**src/rtl/matrix_pkg.sv**
```systemverilog
// rtl/matrix_pkg.sv - shared state encoding and protocol byte codes for matrix_loader
package matrix_pkg;

    typedef enum logic [2:0] {
        ST_HUNT    = 3'd0,
        ST_TARGET  = 3'd1,
        ST_DATA    = 3'd2,
        ST_CSUM    = 3'd3,
        ST_REPLY   = 3'd4,
        ST_WAIT_TX = 3'd5,
        ST_START   = 3'd6,
        ST_BUSY    = 3'd7
    } state_t;

    localparam logic [7:0] SYNC     = 8'hA5;
    localparam logic [7:0] ACK      = 8'h06;
    localparam logic [7:0] NAK      = 8'h15;
    localparam logic [7:0] TARGET_A = 8'h00;
    localparam logic [7:0] TARGET_B = 8'h01;

endpackage

```
**src/rtl/matrix_loader.sv**
```systemverilog
// rtl/matrix_loader.sv - UART frame parser loading matrices A/B for matrix_mult, ACK/NAK reply, start handoff
// Optional inter-byte timeout: define MATRIX_LOADER_TIMEOUT_EN.
module matrix_loader
    import matrix_pkg::*;
#(
    parameter int         DIM            = 16,
    parameter logic [7:0] SYNC_BYTE      = SYNC,
    parameter int         TIMEOUT_CYCLES = 1_000_000
) (
    input  logic       clk,
    input  logic       rst,
    input  logic       rx_dv,
    input  logic [7:0] rx_byte,
    output logic       a_we,
    output logic [7:0] a_waddr,
    output logic [7:0] a_wdata,
    output logic       b_we,
    output logic [7:0] b_waddr,
    output logic [7:0] b_wdata,
    output logic       start,
    input  logic       done,
    output logic       tx_dv,
    output logic [7:0] tx_byte,
    input  logic       tx_done,
    input  logic       tx_active,
    output logic [2:0] status
);

    localparam logic [3:0] LAST = 4'(DIM - 1);

    state_t     state_q, state_d;
    logic       sel_q, sel_d;
    logic [3:0] row_q, row_d, col_q, col_d;
    logic [7:0] csum_q, csum_d;
    logic       loaded_a_q, loaded_a_d, loaded_b_q, loaded_b_d;
    logic [7:0] reply_q, reply_d;
    logic       wr_en_q, wr_en_d, wr_sel_q, wr_sel_d;
    logic [7:0] wr_addr_q, wr_addr_d, wr_data_q, wr_data_d;
    logic       tx_dv_q, tx_dv_d;
    logic [7:0] tx_byte_q, tx_byte_d;

`ifdef MATRIX_LOADER_TIMEOUT_EN
    logic [31:0] tmo_q, tmo_d;
    logic        parsing;
    assign parsing = (state_q == ST_TARGET) || (state_q == ST_DATA) || (state_q == ST_CSUM);
    assign tmo_d   = (parsing && !rx_dv) ? tmo_q + 32'd1 : 32'd0;
`endif

    always_comb begin
        state_d    = state_q;
        sel_d      = sel_q;
        row_d      = row_q;
        col_d      = col_q;
        csum_d     = csum_q;
        loaded_a_d = loaded_a_q;
        loaded_b_d = loaded_b_q;
        reply_d    = reply_q;
        wr_en_d    = 1'b0;
        wr_sel_d   = wr_sel_q;
        wr_addr_d  = wr_addr_q;
        wr_data_d  = wr_data_q;
        tx_dv_d    = 1'b0;
        tx_byte_d  = tx_byte_q;
        case (state_q)
            ST_HUNT: if (rx_dv && rx_byte == SYNC_BYTE) state_d = ST_TARGET;
            ST_TARGET: if (rx_dv) begin
                if (rx_byte == TARGET_A || rx_byte == TARGET_B) begin
                    sel_d   = (rx_byte == TARGET_B);
                    row_d   = 4'd0;
                    col_d   = 4'd0;
                    csum_d  = 8'd0;
                    state_d = ST_DATA;
                end else begin
                    reply_d = NAK;
                    state_d = ST_REPLY;
                end
            end
            ST_DATA: if (rx_dv) begin
                wr_en_d   = 1'b1;
                wr_sel_d  = sel_q;
                wr_addr_d = {row_q, col_q};
                wr_data_d = rx_byte;
                csum_d    = csum_q ^ rx_byte;
                // Any overwrite of a matrix invalidates the copy held in memory.
                if (row_q == 4'd0 && col_q == 4'd0) begin
                    if (sel_q) loaded_b_d = 1'b0;
                    else       loaded_a_d = 1'b0;
                end
                if (col_q == LAST) begin
                    col_d = 4'd0;
                    if (row_q == LAST) state_d = ST_CSUM;
                    else               row_d   = row_q + 4'd1;
                end else begin
                    col_d = col_q + 4'd1;
                end
            end
            ST_CSUM: if (rx_dv) begin
                if (sel_q) loaded_b_d = (rx_byte == csum_q);
                else       loaded_a_d = (rx_byte == csum_q);
                reply_d = (rx_byte == csum_q) ? ACK : NAK;
                state_d = ST_REPLY;
            end
            ST_REPLY: if (!tx_active) begin
                tx_dv_d   = 1'b1;
                tx_byte_d = reply_q;
                state_d   = ST_WAIT_TX;
            end
            ST_WAIT_TX: if (tx_done) state_d = (loaded_a_q && loaded_b_q) ? ST_START : ST_HUNT;
            ST_START: state_d = ST_BUSY;
            ST_BUSY: if (done) begin
                loaded_a_d = 1'b0;
                loaded_b_d = 1'b0;
                state_d    = ST_HUNT;
            end
            default: state_d = ST_HUNT;
        endcase
`ifdef MATRIX_LOADER_TIMEOUT_EN
        if (parsing && !rx_dv && tmo_q == 32'(TIMEOUT_CYCLES - 1)) begin
            if (state_q != ST_TARGET) begin
                if (sel_q) loaded_b_d = 1'b0;
                else       loaded_a_d = 1'b0;
            end
            reply_d = NAK;
            state_d = ST_REPLY;
        end
`endif
    end

    always_ff @(posedge clk) begin
        if (rst) begin
            state_q    <= ST_HUNT;
            sel_q      <= 1'b0;
            row_q      <= 4'd0;
            col_q      <= 4'd0;
            csum_q     <= 8'd0;
            loaded_a_q <= 1'b0;
            loaded_b_q <= 1'b0;
            reply_q    <= 8'd0;
            wr_en_q    <= 1'b0;
            wr_sel_q   <= 1'b0;
            wr_addr_q  <= 8'd0;
            wr_data_q  <= 8'd0;
            tx_dv_q    <= 1'b0;
            tx_byte_q  <= 8'd0;
`ifdef MATRIX_LOADER_TIMEOUT_EN
            tmo_q      <= 32'd0;
`endif
        end else begin
            state_q    <= state_d;
            sel_q      <= sel_d;
            row_q      <= row_d;
            col_q      <= col_d;
            csum_q     <= csum_d;
            loaded_a_q <= loaded_a_d;
            loaded_b_q <= loaded_b_d;
            reply_q    <= reply_d;
            wr_en_q    <= wr_en_d;
            wr_sel_q   <= wr_sel_d;
            wr_addr_q  <= wr_addr_d;
            wr_data_q  <= wr_data_d;
            tx_dv_q    <= tx_dv_d;
            tx_byte_q  <= tx_byte_d;
`ifdef MATRIX_LOADER_TIMEOUT_EN
            tmo_q      <= tmo_d;
`endif
        end
    end

    assign a_we    = wr_en_q & ~wr_sel_q;
    assign b_we    = wr_en_q & wr_sel_q;
    assign a_waddr = wr_addr_q;
    assign b_waddr = wr_addr_q;
    assign a_wdata = wr_data_q;
    assign b_wdata = wr_data_q;
    assign start   = (state_q == ST_START);
    assign tx_dv   = tx_dv_q;
    assign tx_byte = tx_byte_q;
    assign status  = state_q;

endmodule
```
**config.mk**
```make
export PLATFORM = ihp-sg13g2
export DESIGN_NAME = matrix_loader
export DESIGN_NICKNAME = d
export VERILOG_FILES = /design/src/rtl/matrix_pkg.sv /design/src/rtl/matrix_loader.sv
export SDC_FILE = /design/constraint.sdc
export NUM_CORES = 1
export LEC_CHECK = 0
export ABC_AREA = 1
export CAP_MARGIN = 20
export CORE_UTILIZATION = 50
export DETAILED_ROUTE_END_ITERATION = 10
export DONT_BUFFER_PORTS = 1
export GPL_TIMING_DRIVEN = 0
export PLACE_DENSITY = 0.67
export SYNTH_ARGS = -nofsm -noshare
export SYNTH_HDL_FRONTEND = slang
export SYNTH_SLANG_ARGS = --single-unit
```
**constraint.sdc**
```tcl
create_clock -name clk -period 1.7 [get_ports clk]
set_input_delay 0.085 -clock clk [delete_from_list [all_inputs] [get_ports clk]]
set_output_delay 0.085 -clock clk [all_outputs]
set_load 0.02 [all_outputs]
```
==> results of run 1 <==
==> power by group through the flow <==
| stage | combinational [mW] | clock [mW] | sequential, mW |
|---|---|---|---|
| floorplan | 0.693 | 0 | 1.88 |
| global placement | 0.815 | 0 | 1.91 |
| detailed placement | 0.838 | 0 | 1.91 |
| CTS | 0.855 | 0.455 | 1.89 |
| global route | 0.973 | 0.499 | 1.91 |
| finish | 0.867 | 0.431 | 1.89 |
==> metal layers <==
metal / vias up / wire, um / part of all wire / track usage
Metal2: 968 / 4830 / 0.53 / 0.188
Metal3: 26 / 4070 / 0.45 / 0.118
Metal5: - / 0 / 0 / 0
Metal4: 0 / 177 / 0.019 / 0
Metal1: 1200 / - / - / -
==> synth_stat cells, drive strengths merged <==
| cell | n | area, um^2 |
|---|---|---|
| nand2 | 51 | 392 |
| dfrbpq | 47 | 2300 |
| nor2 | 47 | 377 |
| a21oi | 40 | 368 |
| inv | 39 | 234 |
| buf | 32 | 321 |
| o21ai | 22 | 200 |
| nand3 | 15 | 136 |
| nor2b | 14 | 138 |
| nor3 | 12 | 109 |
| xor2 | 6 | 87.1 |
| nand2b | 4 | 36.3 |
| a22oi | 2 | 21.7 |
| nand3b | 2 | 25.4 |
| xnor2 | 2 | 29.0 |
| nand4 | 1 | 10.9 |
| tiehi | 1 | 7.26 |
| tielo | 1 | 7.26 |
==> final timing paths <==
check,from,end,slack [ps],cells after the start
worst max-delay path,status[2]$_SDFFE_PP0P_,a_waddr[4]$_SDFFE_PP0P_,150,11
worst min-delay path,rx_dv,reply_q[2]$_SDFFE_PP0P_,20,2
worst max register to register,status[2]$_SDFFE_PP0P_,a_waddr[4]$_SDFFE_PP0P_,150,11
worst min register to register,reply_q[2]$_SDFFE_PP0P_,reply_q[2]$_SDFFE_PP0P_,310,2
==> cells by family (layout without fill, tap and decap cells) <==
kind of cell,after synthesis,count (layout),synth area share
flops,47,47,0.479
other cells,2,51,0.00302
simple gates,146,146,0.255
compound gates,64,64,0.123
xor+xnor,8,8,0.0242
buf+inv,71,100,0.116
==> registers in the layout, indices dropped and copies added (netlist names) <==
signal / flops
wr_en_q: 1
tx_dv: 1
wr_sel_q: 1
row_q: 4
status: 3
reply_q: 3
loaded_a_q: 1
loaded_b_q: 1
a_wdata: 8
sel_q: 1
csum_q: 8
tx_byte: 3
a_waddr: 8
col_q: 4
==> worst reg2reg max path, stage delays in order (launching register included) <==
cell	delay, ps
dfrbpq_1	240
buf_8	110
buf_1	140
nor2_2	120
inv_2	80
nor2_2	100
buf_8	100
buf_2	150
buf_8	110
buf_2	120
o21ai_1	80
a21oi_1	80
==> layout make-up <==
type / count / area [um^2] / share of cell area
Clock buffer: 9 / 131 / 0.0237
Buffer: 32 / 321 / 0.0583
Tie cell: 51 / 370 / 0.0671
Clock inverter: 1 / 5.44 / 0.000987
Timing Repair Buffer: 19 / 218 / 0.0395
Multi-Input combinational cell: 218 / 1930 / 0.350
Sequential cell: 47 / 2300 / 0.418
Inverter: 39 / 234 / 0.0425
==> cell usage in the layout, fill, tap and decap left out, types with 2 or more instances in the layout <==
master,synthesis,layout
nor3_1,12,12
buf_4,1,10
dfrbpq_1,47,47
nor2_2,10,10
nand2_1,45,45
nand3_1,15,15
nor2b_1,11,11
tielo,1,4
dlygate4sd3_1,0,8
a21oi_1,39,39
a22oi_1,2,2
inv_2,2,2
xor2_1,6,6
buf_8,5,5
tiehi,1,47
nand3b_1,2,2
xnor2_1,2,2
nand2_2,6,6
inv_1,35,36
nand2b_1,4,4
nor2_1,37,37
buf_2,0,4
buf_1,26,33
o21ai_1,22,22
nor2b_2,3,3
==> stage by stage <==
step | utilization | worst slack, ps | TNS, ps | hold WS (ps)
2_1_floorplan | - | 639 | 0 | 184
3_5_place_dp | 0.567 | -22.5 | -62.7 | 197
4_1_cts | 0.596 | 62.8 | 0 | 16.8
6_report | 0.599 | 154 | 0 | 22.1
5_1_grt | 0.599 | 22.9 | 0 | 15.3
3_3_place_gp | 0.560 | 474 | 0 | 190
==> repair_timing <==
action	in CTS	in global routing
hold buffers	8	0
pin swaps	0	1
endpoints found under the setup margin	13	14
gates resized for setup	1	3
setup buffers	0	2
endpoints found under the hold margin	9	0
cloned	0	0
==> run summary, run 1 <==
The flow ran to the end, and the final reports show no timing, DRC or antenna violations. The flow inserted 0 tap cells. The worst setup path is captured at a register. The dominant delay contributor by cell family on the critical path is buffers and inverters. The synthesized flop and latch total is 47.

The critical path goes through buf_8 -> buf_1 -> nor2_2 -> inv_2 -> nor2_2 -> buf_8 -> buf_2 -> buf_8 -> buf_2 -> o21ai_1 -> a21oi_1. The count of clock tree sinks came out at 47. The static power due to leakage is 250 nW.

For this run, the number of Yosys warnings is 1. The hold violation count in the final report came out at 0. For the worst setup path, the data arrival time is 1640 ps. The share of total power dissipated in combinational logic is 0.272. The share of the yosys chip area belonging to registers came out at 0.479. The max-slew violation count is 0. The insertion delay to the later sink of the worst-skew pair is 230 ps. The post-detailed-route wirelength per cell came out at 21.8 um.

The floorplan core area is 0.00921 mm^2. The number of filler instances in the final layout came out at 520. Routability-driven placement finished with a final weighted congestion of 0.453. The power density over cell area came out at 578 mW/mm^2. The clock tree skew after final layout is 6.63 ps. The worst slew margin relative to its limit came out at 0.892. Using the TritonRoute via totals, the vias-per-cell ratio works out to 5.27. No sink is reached through more buffers than the 2 on the longest clock path.

The horizontal extent of the die came out at 133 um. The aggregate global routing overflow came out at 0. The switching power as a share of total power is 0.282. Setup repair after global routing left no endpoint under its margin. The post-layout instance area came out at 0.00551 mm^2. The max-fanout violation count came to 0. After the first detailed-routing iteration, the DRC count stood at 117. The transition time at the pin with the least slew margin is 270 ps. The internal portion of the total power is 2.29 mW.

The element type at the critical path start is a register. Clock tree synthesis inserted a total of 9 buffers. Of the cells placed in the final design, the portion with a size suffix greater than 1 is 0.103. The clock network fraction of design power came out at 0.135. The initial antenna violation count is 0.

A synthesized cell averages 14.2 um^2. IR analysis of the VDD net gives a maximum drop of 11.9 mV. TritonCTS built the clock tree.

The number of maximum-capacitance violations is 0. The cell occurring most often along the worst timing path is buf_8. Relative to the synthesized area, the layout overhead comes to 14.8%. The via count of the first global-routing pass is 2324. Measured along the y axis, the die boundary spans 133 um.

The net count of the finished layout is 431. In this run the worst hold path is classified as in2reg. The part of the total power dissipated in sequential elements is 0.592. Pin placement for this block handled 61 I/O pins. The instance count of the mapped netlist came out at 338. The time the worst path needs with I/O delays and setup came out at 1550 ps.

For this block, the routed nets add up to 9080 um of wire. Static timing analysis puts the maximum clock frequency at 647 MHz. The post-detailed-route DRC marker count is 0.

The area enclosed by the die boundary is 0.0177 mm^2. The cell area after technology mapping came out at 0.00480 mm^2. The final route contains 2194 vias. The number of core rows came out at 25.

In this run, distinct cell masters in the synthesized netlist total 27. The number of buffers and inverters on the critical path is 7. Of all nets on the critical path, the largest fanout is 8. The cell area reported after detailed placement came out at 0.00522 mm^2. The critical path start-end classification is reg2reg.

The share of the clock period used by the worst path after layout came out at 0.909. The clock transition at the register clock pins on the worst setup and hold paths after CTS is 50 ps. The first-pass GRT wire length is 14600 um. The worst stage delay on the critical path came out at 240 ps. The number of buffers added on ports came out at 0. The required time of the critical path is 1800 ps. The number of antenna repair diodes came out at 0. The net switching component of the power came out at 0.897 mW.

The half-perimeter wire length of the detailed placement result is 7300 um. Clock tree synthesis selected as its root buffer the cell buf_4. The post-placement cell count is 396.

The number of iterations in the first detailed-routing pass is 4. The CTS H-tree depth came out at 3. Setup violations remaining at the end of the flow were counted as 0. The maximum number of pins on one net before global-route repair is 9. The number of nets with antenna violations after detailed routing came out at 0. On the critical path, the stage with the largest delay is an instance of dfrbpq_1.

Once layout is complete, the cells apart from fillers number 416. The total power consumption of the routed design came out at 3.18 mW. The initial cell density of the core is 0.522. The global-route total usage across every layer is 0.0745.
Note: power is estimated with default switching activity, not from simulation.
==> run 2, diff against run 1 <==
--- a/config.mk
+++ b/config.mk
@@ -7,6 +7,8 @@
 export LEC_CHECK = 0
 export ABC_AREA = 1
 export CAP_MARGIN = 20
+export CORE_ASPECT_RATIO = 0.5
+export CORE_MARGIN = 35
 export CORE_UTILIZATION = 50
 export DETAILED_ROUTE_END_ITERATION = 10
 export DONT_BUFFER_PORTS = 1
==> run summary, run 2 (same netlist as run 1, synthesis figures left out) <==
The max-fanout violation count came out at 0. The data arrival time of the worst path came out at 1680 ps. The total area inside the core boundary comes to 0.00888 mm^2. The post-placement cell count came out at 396. The worst path in the final design needs a cycle of 1580 ps, including I/O delays and setup.

The number of buffers added on ports came out at 0. The die extent in y came out at 139 um. The congestion estimate from routability-driven global placement came to 0.540. The number of nets with antenna violations after detailed routing came out at 0. The initialized floorplan defines 17 standard-cell rows. The first-pass GRT wire length came out at 16600 um. The number of filler instances in the final layout is 488. The post-detailed-route DRC marker count is 0.

The final route contains 2252 vias. The layout overhead on the synthesized area is 14.6%. The aggregate negative setup slack came out at 0 ps.

For this configuration, the core starts out at a cell density of 0.541. The initial DRC count is 127. During I/O placement, the number of pins put on the boundary was 61. The via count of the first global-routing pass came out at 2266. The post-layout instance area came out at 0.00550 mm^2. The analysis attributes to cell leakage a power of 232 nW. The number of antenna repair diodes is 0.

The net count of the finished layout came out at 430. The path class of the tightest hold or removal check is in2reg. The library cells used most frequently in the layout, excluding fill and tap cells, are dfrbpq_1 (47), tiehi (47), nand2_1 (45), a21oi_1 (39), nor2_1 (37). The count of clock tree sinks is 47. Setup repair after global routing left no endpoint under its margin. The clock tree from TritonCTS is built. By startpoint and endpoint, the worst setup path is classified as reg2reg. The maximum number of pins on one net before global-route repair came out at 9. The critical-path maximum fanout is 8. The clock tree skew after final layout came out at 5.93 ps. The worst setup path is captured at a register. After detailed routing, the wire length on Metal2 is 5400 um. Max-cap violations in this run came to 0. The max-slew violation count is 0.

VDD sags by at most 9.49 mV. The horizontal extent of the die is 209 um. Summed over all layers, the routed wires come to 11300 um. Once layout is complete, the cells apart from fillers number 415.

The half-perimeter wire length of the detailed placement result came out at 9150 um. The area enclosed by the die boundary came out at 0.0291 mm^2. The run finished with clean final reports. Data on the critical path is required at its endpoint by 1810 ps. The initial antenna violation count is 0. In this run the power density over the cells is 589 mW/mm^2. Wire segments on Metal3 add up to 5720 um in the final route. The worst slew margin relative to its limit came out at 0.896. The maximum clock path buffer count came out at 2. The global-route total usage across every layer came out at 0.0518. Global routing finished with a remaining overflow of 0. The worst path buffer plus inverter count came out at 7. The number of failing setup endpoints in the final timing report came out at 0. By instance count, the cell type seen most on the critical path is buf_8. The hold violation count in the final report came to 0. The CTS buffer count came out at 9.

STA classifies the critical path startpoint as a register. The routed design uses 144 um of Metal4 wire. Once placement finished, the instance area stood at 0.00522 mm^2. The insertion delay to the later sink of the worst-skew pair came out at 240 ps.

In this run the number of H-tree levels came out at 3. The clock transition at the register clock pins on the worst setup and hold paths after CTS is 50 ps. The master of the slowest instance on the critical path is dfrbpq_1.

The number of iterations in the first detailed-routing pass came out at 4. The layout cell share with drive strength beyond 1 came out at 0.104. In this design, the stage delay of the slowest critical-path cell is 250 ps.

The cell family contributing the most delay on the critical path is buffers and inverters. The share of the clock period used by the worst path after layout is 0.929. In this run the register-to-register setup slack is 120 ps. The tap cell instance count is 0. CTS placed an instance of buf_4 at the clock tree root.

Using the TritonRoute via totals, the vias-per-cell ratio works out to 5.43. The transition time at the pin with the least slew margin came out at 261 ps. Traced cell by cell, the critical path runs through buf_8 -> buf_1 -> nor2_2 -> inv_2 -> nor2_2 -> buf_8 -> buf_2 -> buf_8 -> buf_2 -> o21ai_1 -> a21oi_1. The maximum clock frequency is 633 MHz.

Dividing the detail-routed wire length by the instance count gives 27.1 um.
==> run 2: changes by cell type in the layout (fill, tap and decap cells not counted) <==
cell,previous run,this run
buf_1,33,32
==> run 2: what timing repair did <==
item,CTS,global route
resized for setup,2,2
setup buffers,0,1
endpoints found under the setup margin,16,15
hold endpoints to repair,9,0
hold buffers,8,0
pin swaps,0,1
==> run 2: per-layer routing <==
layer   part of all wire  GRT usage
Metal5           0.00036          0
Metal3              0.51     0.0953
Metal4             0.013          0
Metal2              0.48      0.113
==> run 2: final cells by class <==
class,count,area [um^2],area share
repair buffers,18,210,0.0382
plain buffers,32,321,0.0583
tie cells,51,370,0.0672
multi-input cells,218,1930,0.351
inverters,39,234,0.0425
flip-flops and latches,47,2300,0.418
clock buffers,9,131,0.0237
clock inverters,1,5.44,0.000989
==> run 2: where the power goes <==
group          internal [mW]  switching [mW]
logic                  0.357           0.539
registers               1.73           0.165
clock network          0.197           0.253
==> run 2: stage by stage <==
step,utilization,worst slack (ps),power [mW],hold WS (ps)
2_1_floorplan,-,639,2.57,184
3_3_place_gp,0.581,293,2.75,192
3_5_place_dp,0.588,-125,2.79,204
4_1_cts,0.618,0.559,3.25,14.3
5_1_grt,0.620,5.66,3.40,17.5
6_report,0.620,121,3.24,23.8
==> run 2: final timing paths <==
kind / depth (start not counted) / startpoint / end
max reg2reg: 11 / status[2]$_SDFFE_PP0P_ / a_wdata[5]$_SDFFE_PP0P_
min: 2 / rx_dv / reply_q[2]$_SDFFE_PP0P_
max: 11 / status[2]$_SDFFE_PP0P_ / a_wdata[5]$_SDFFE_PP0P_
min reg2reg: 2 / reply_q[2]$_SDFFE_PP0P_ / reply_q[2]$_SDFFE_PP0P_
==> run 3, diff against run 2 <==
--- a/config.mk
+++ b/config.mk
@@ -7,13 +7,12 @@
 export LEC_CHECK = 0
 export ABC_AREA = 1
 export CAP_MARGIN = 20
-export CORE_ASPECT_RATIO = 0.5
 export CORE_MARGIN = 35
-export CORE_UTILIZATION = 50
+export CORE_UTILIZATION = 67
 export DETAILED_ROUTE_END_ITERATION = 10
 export DONT_BUFFER_PORTS = 1
 export GPL_TIMING_DRIVEN = 0
-export PLACE_DENSITY = 0.67
+export PLACE_DENSITY = 0.87
 export SYNTH_ARGS = -nofsm -noshare
 export SYNTH_HDL_FRONTEND = slang
 export SYNTH_SLANG_ARGS = --single-unit
==> run summary, run 3 (same netlist as run 1, synthesis figures left out) <==
The reg-to-reg endpoint is a_wdata[3]$_SDFFE_PP0P_. The pre-CTS setup slack came out at -59.4 ps. The half-perimeter wire length of the detailed placement result is 8500 um. The static power due to leakage came out at 104 nW. The most used routing layer is Metal2. The Metal4 routing resource usage after global routing came out at 0.000917.

The share of the clock period used by the worst path after layout came out at 0.908. Detailed routing placed a total of 580 um of wire on Metal4. The maximum number of pins on one net before global-route repair came out at 9. The number of cells on the worst hold path is 2. The Metal3 track demand over resource in global routing came out at 0.0969. The data arrival time of the worst path is 1630 ps. The top cell types in the final layout, fill and taps aside, are tiehi (47), dfrbpq_1 (46), nand2_1 (45), a21oi_1 (39), nor2_1 (37). In the global route stage, overall resource usage came out at 0.0586.

The core region is 0.00671 mm^2. The signal on the critical path passes through nand2_2 -> nor2_2 -> inv_2 -> nor2_2 -> buf_8 -> buf_2 -> buf_8 -> buf_2 -> o21ai_1 -> a21oi_1. The flow ran to the end, and the final reports show no timing, DRC or antenna violations. The element type at the critical path start is a register. The maximum clock path buffer count is 2. The maximum clock frequency is 648 MHz. The area enclosed by the die boundary is 0.0239 mm^2. The CTS buffer count is 9. The number of maximum-capacitance violations is 0. Clock skew on the completed layout was measured at 5.45 ps. In this run the worst path has a maximum fanout of 8. The initial DRC count came out at 235. The final weighted congestion of routability-driven global placement came out at 0.539.

The required time of the critical path came out at 1790 ps. In this run the clock root is driven by a buf_4. The slack of the worst reg-to-reg path came out at 160 ps. The layout cell share with drive strength beyond 1 came out at 0.106. The origin of the worst min-delay path is rx_byte[4]. The cell depth of the worst flop-to-flop path is 10. The transition time at the pin with the least slew margin came out at 274 ps. Summing all multi-input logic gate instances after layout gives 0.00193 mm^2. The worst setup path is of the reg2reg kind.

The number of nets with antenna violations after detailed routing came out at 0. The hold violation count in the final report is 0. The setup slack after layout came out at 156 ps.

TritonCTS built the clock tree. The post-placement cell count is 396. The category of the worst setup path capture point is a register. The total number of vias is 2329.

The die is 155 um wide. The insertion delay to the later sink of the worst-skew pair is 230 ps. The tap cell instance count is 0. The smallest hold slack is 18.5 ps. The path with the worst hold slack has its endpoint at a_wdata[4]$_SDFFE_PP0P_. The number of buffers added on ports came out at 0.

Subtracting the final worst setup slack from the clock period gives 1540 ps. The number of core rows is 21. In the global route stage, Metal2 resource usage came out at 0.141. The count of clock tree sinks is 47. The dominant delay contributor by cell family on the critical path is buffers and inverters.

The storage element area is 0.00230 mm^2. The initial antenna violation count came out at 0. 61 I/O pins were placed. The max-slew violation count is 0. The worst slew margin relative to its limit is 0.891. The number of filler instances in the final layout is 282. The number of buffers and inverters on the critical path is 5.

The slowest stage of the critical path belongs to the cell dfrbpq_1. In the routed design, unresolved DRC markers number 0. Dividing the detail-routed wire length by the instance count gives 24.9 um.

The via count of the first global-routing pass is 2349. The clock transition at the register clock pins on the worst setup and hold paths after CTS came out at 50 ps. The first global-routing pass estimated 15700 um of wire. The number of failing setup endpoints in the final timing report is 0. The post-layout instance count excluding filler cells came out at 415. The wire length the detailed router placed on Metal2 is 4950 um. Dividing the detail-routed via count by the number of cells gives 5.61. The peak supply drop is 4.55 mV. The routed design uses 4810 um of Metal3 wire. Wires add up to 10300 um.

The number of antenna repair diodes came out at 0. The beginning of the worst register-to-register path is status[1]$_SDFFE_PP0P_. The CTS H-tree depth came out at 3. The number of iterations in the first detailed-routing pass is 4. Leaving out fill and tap cells, the most frequent cell in the layout is tiehi. The worst hold path belongs to the class in2reg.

The die is 155 um tall. The layout overhead on the synthesized area came out at 14.3%. For this design the ratio of total power to cell area is 586 mW/mm^2. The initial utilization of the core area, before any placement, comes to 0.716. The aggregate global routing overflow is 0. Setup repair after global routing left no endpoint under its margin. The worst stage delay on the critical path came out at 350 ps. The max-fanout violation count is 0. The net count of the finished layout came out at 430.
[run 3: changes by cell type in the layout (fill, tap and decap cells not counted), sizes merged]
cell	before	now
buf	51	53
dlygate4sd3	8	6
[run 3: worst max path at each step]
stage / start / to / cells past startpoint
2_1_floorplan: status[0]$_SDFFE_PP0P_ / csum_q[5]$_SDFFE_PP0P_ / 9
3_3_place_gp: status[1]$_SDFFE_PP0P_ / loaded_b_q$_SDFFE_PP0P_ / 7
3_5_place_dp: status[2]$_SDFFE_PP0P_ / csum_q[6]$_SDFFE_PP0P_ / 11
4_1_cts: status[2]$_SDFFE_PP0P_ / a_wdata[3]$_SDFFE_PP0P_ / 11
5_1_grt: status[2]$_SDFFE_PP0P_ / a_wdata[3]$_SDFFE_PP0P_ / 11
6_report: status[1]$_SDFFE_PP0P_ / a_wdata[3]$_SDFFE_PP0P_ / 10
[run 3: metal layers]
layer | vias to the layer above | share of wire
Metal1 | 1195 | -
Metal2 | 1043 | 0.48
Metal3 | 91 | 0.47
Metal4 | 0 | 0.056
Metal5 | - | 0
[run 3: cell type report]
| class | count | share of cell area |
|---|---|---|
| timing repair buffer | 18 | 0.0350 |
| sequential | 47 | 0.420 |
| buffer | 32 | 0.0585 |
| inverter | 39 | 0.0426 |
| tie | 51 | 0.0674 |
| clock buffer | 9 | 0.0238 |
| multi-input combinational | 218 | 0.352 |
| clock inverter | 1 | 0.000992 |
[run 3: stage by stage]
step | power [mW] | setup TNS, ps | instance area, um^2 | utilization
2_1_floorplan | 2.57 | 0 | 5160 | -
3_3_place_gp | 2.73 | 0 | 5160 | 0.769
3_5_place_dp | 2.77 | -417 | 5220 | 0.779
4_1_cts | 3.21 | 0 | 5460 | 0.814
5_1_grt | 3.38 | 0 | 5490 | 0.818
6_report | 3.21 | 0 | 5490 | 0.818
[run 3: power by group]
group          internal (mW)  switching (mW)  total (mW)
clock                  0.196           0.234       0.431
sequential              1.73           0.166        1.90
combinational          0.360           0.524       0.883
[run 3: what timing repair did]
action	4_1_cts	5_1_grt
endpoints found under the setup margin	13	15
endpoints found under the hold margin	7	0
pin swaps	0	1
gates resized for setup	1	4
hold buffers	6	0
setup buffers	0	3
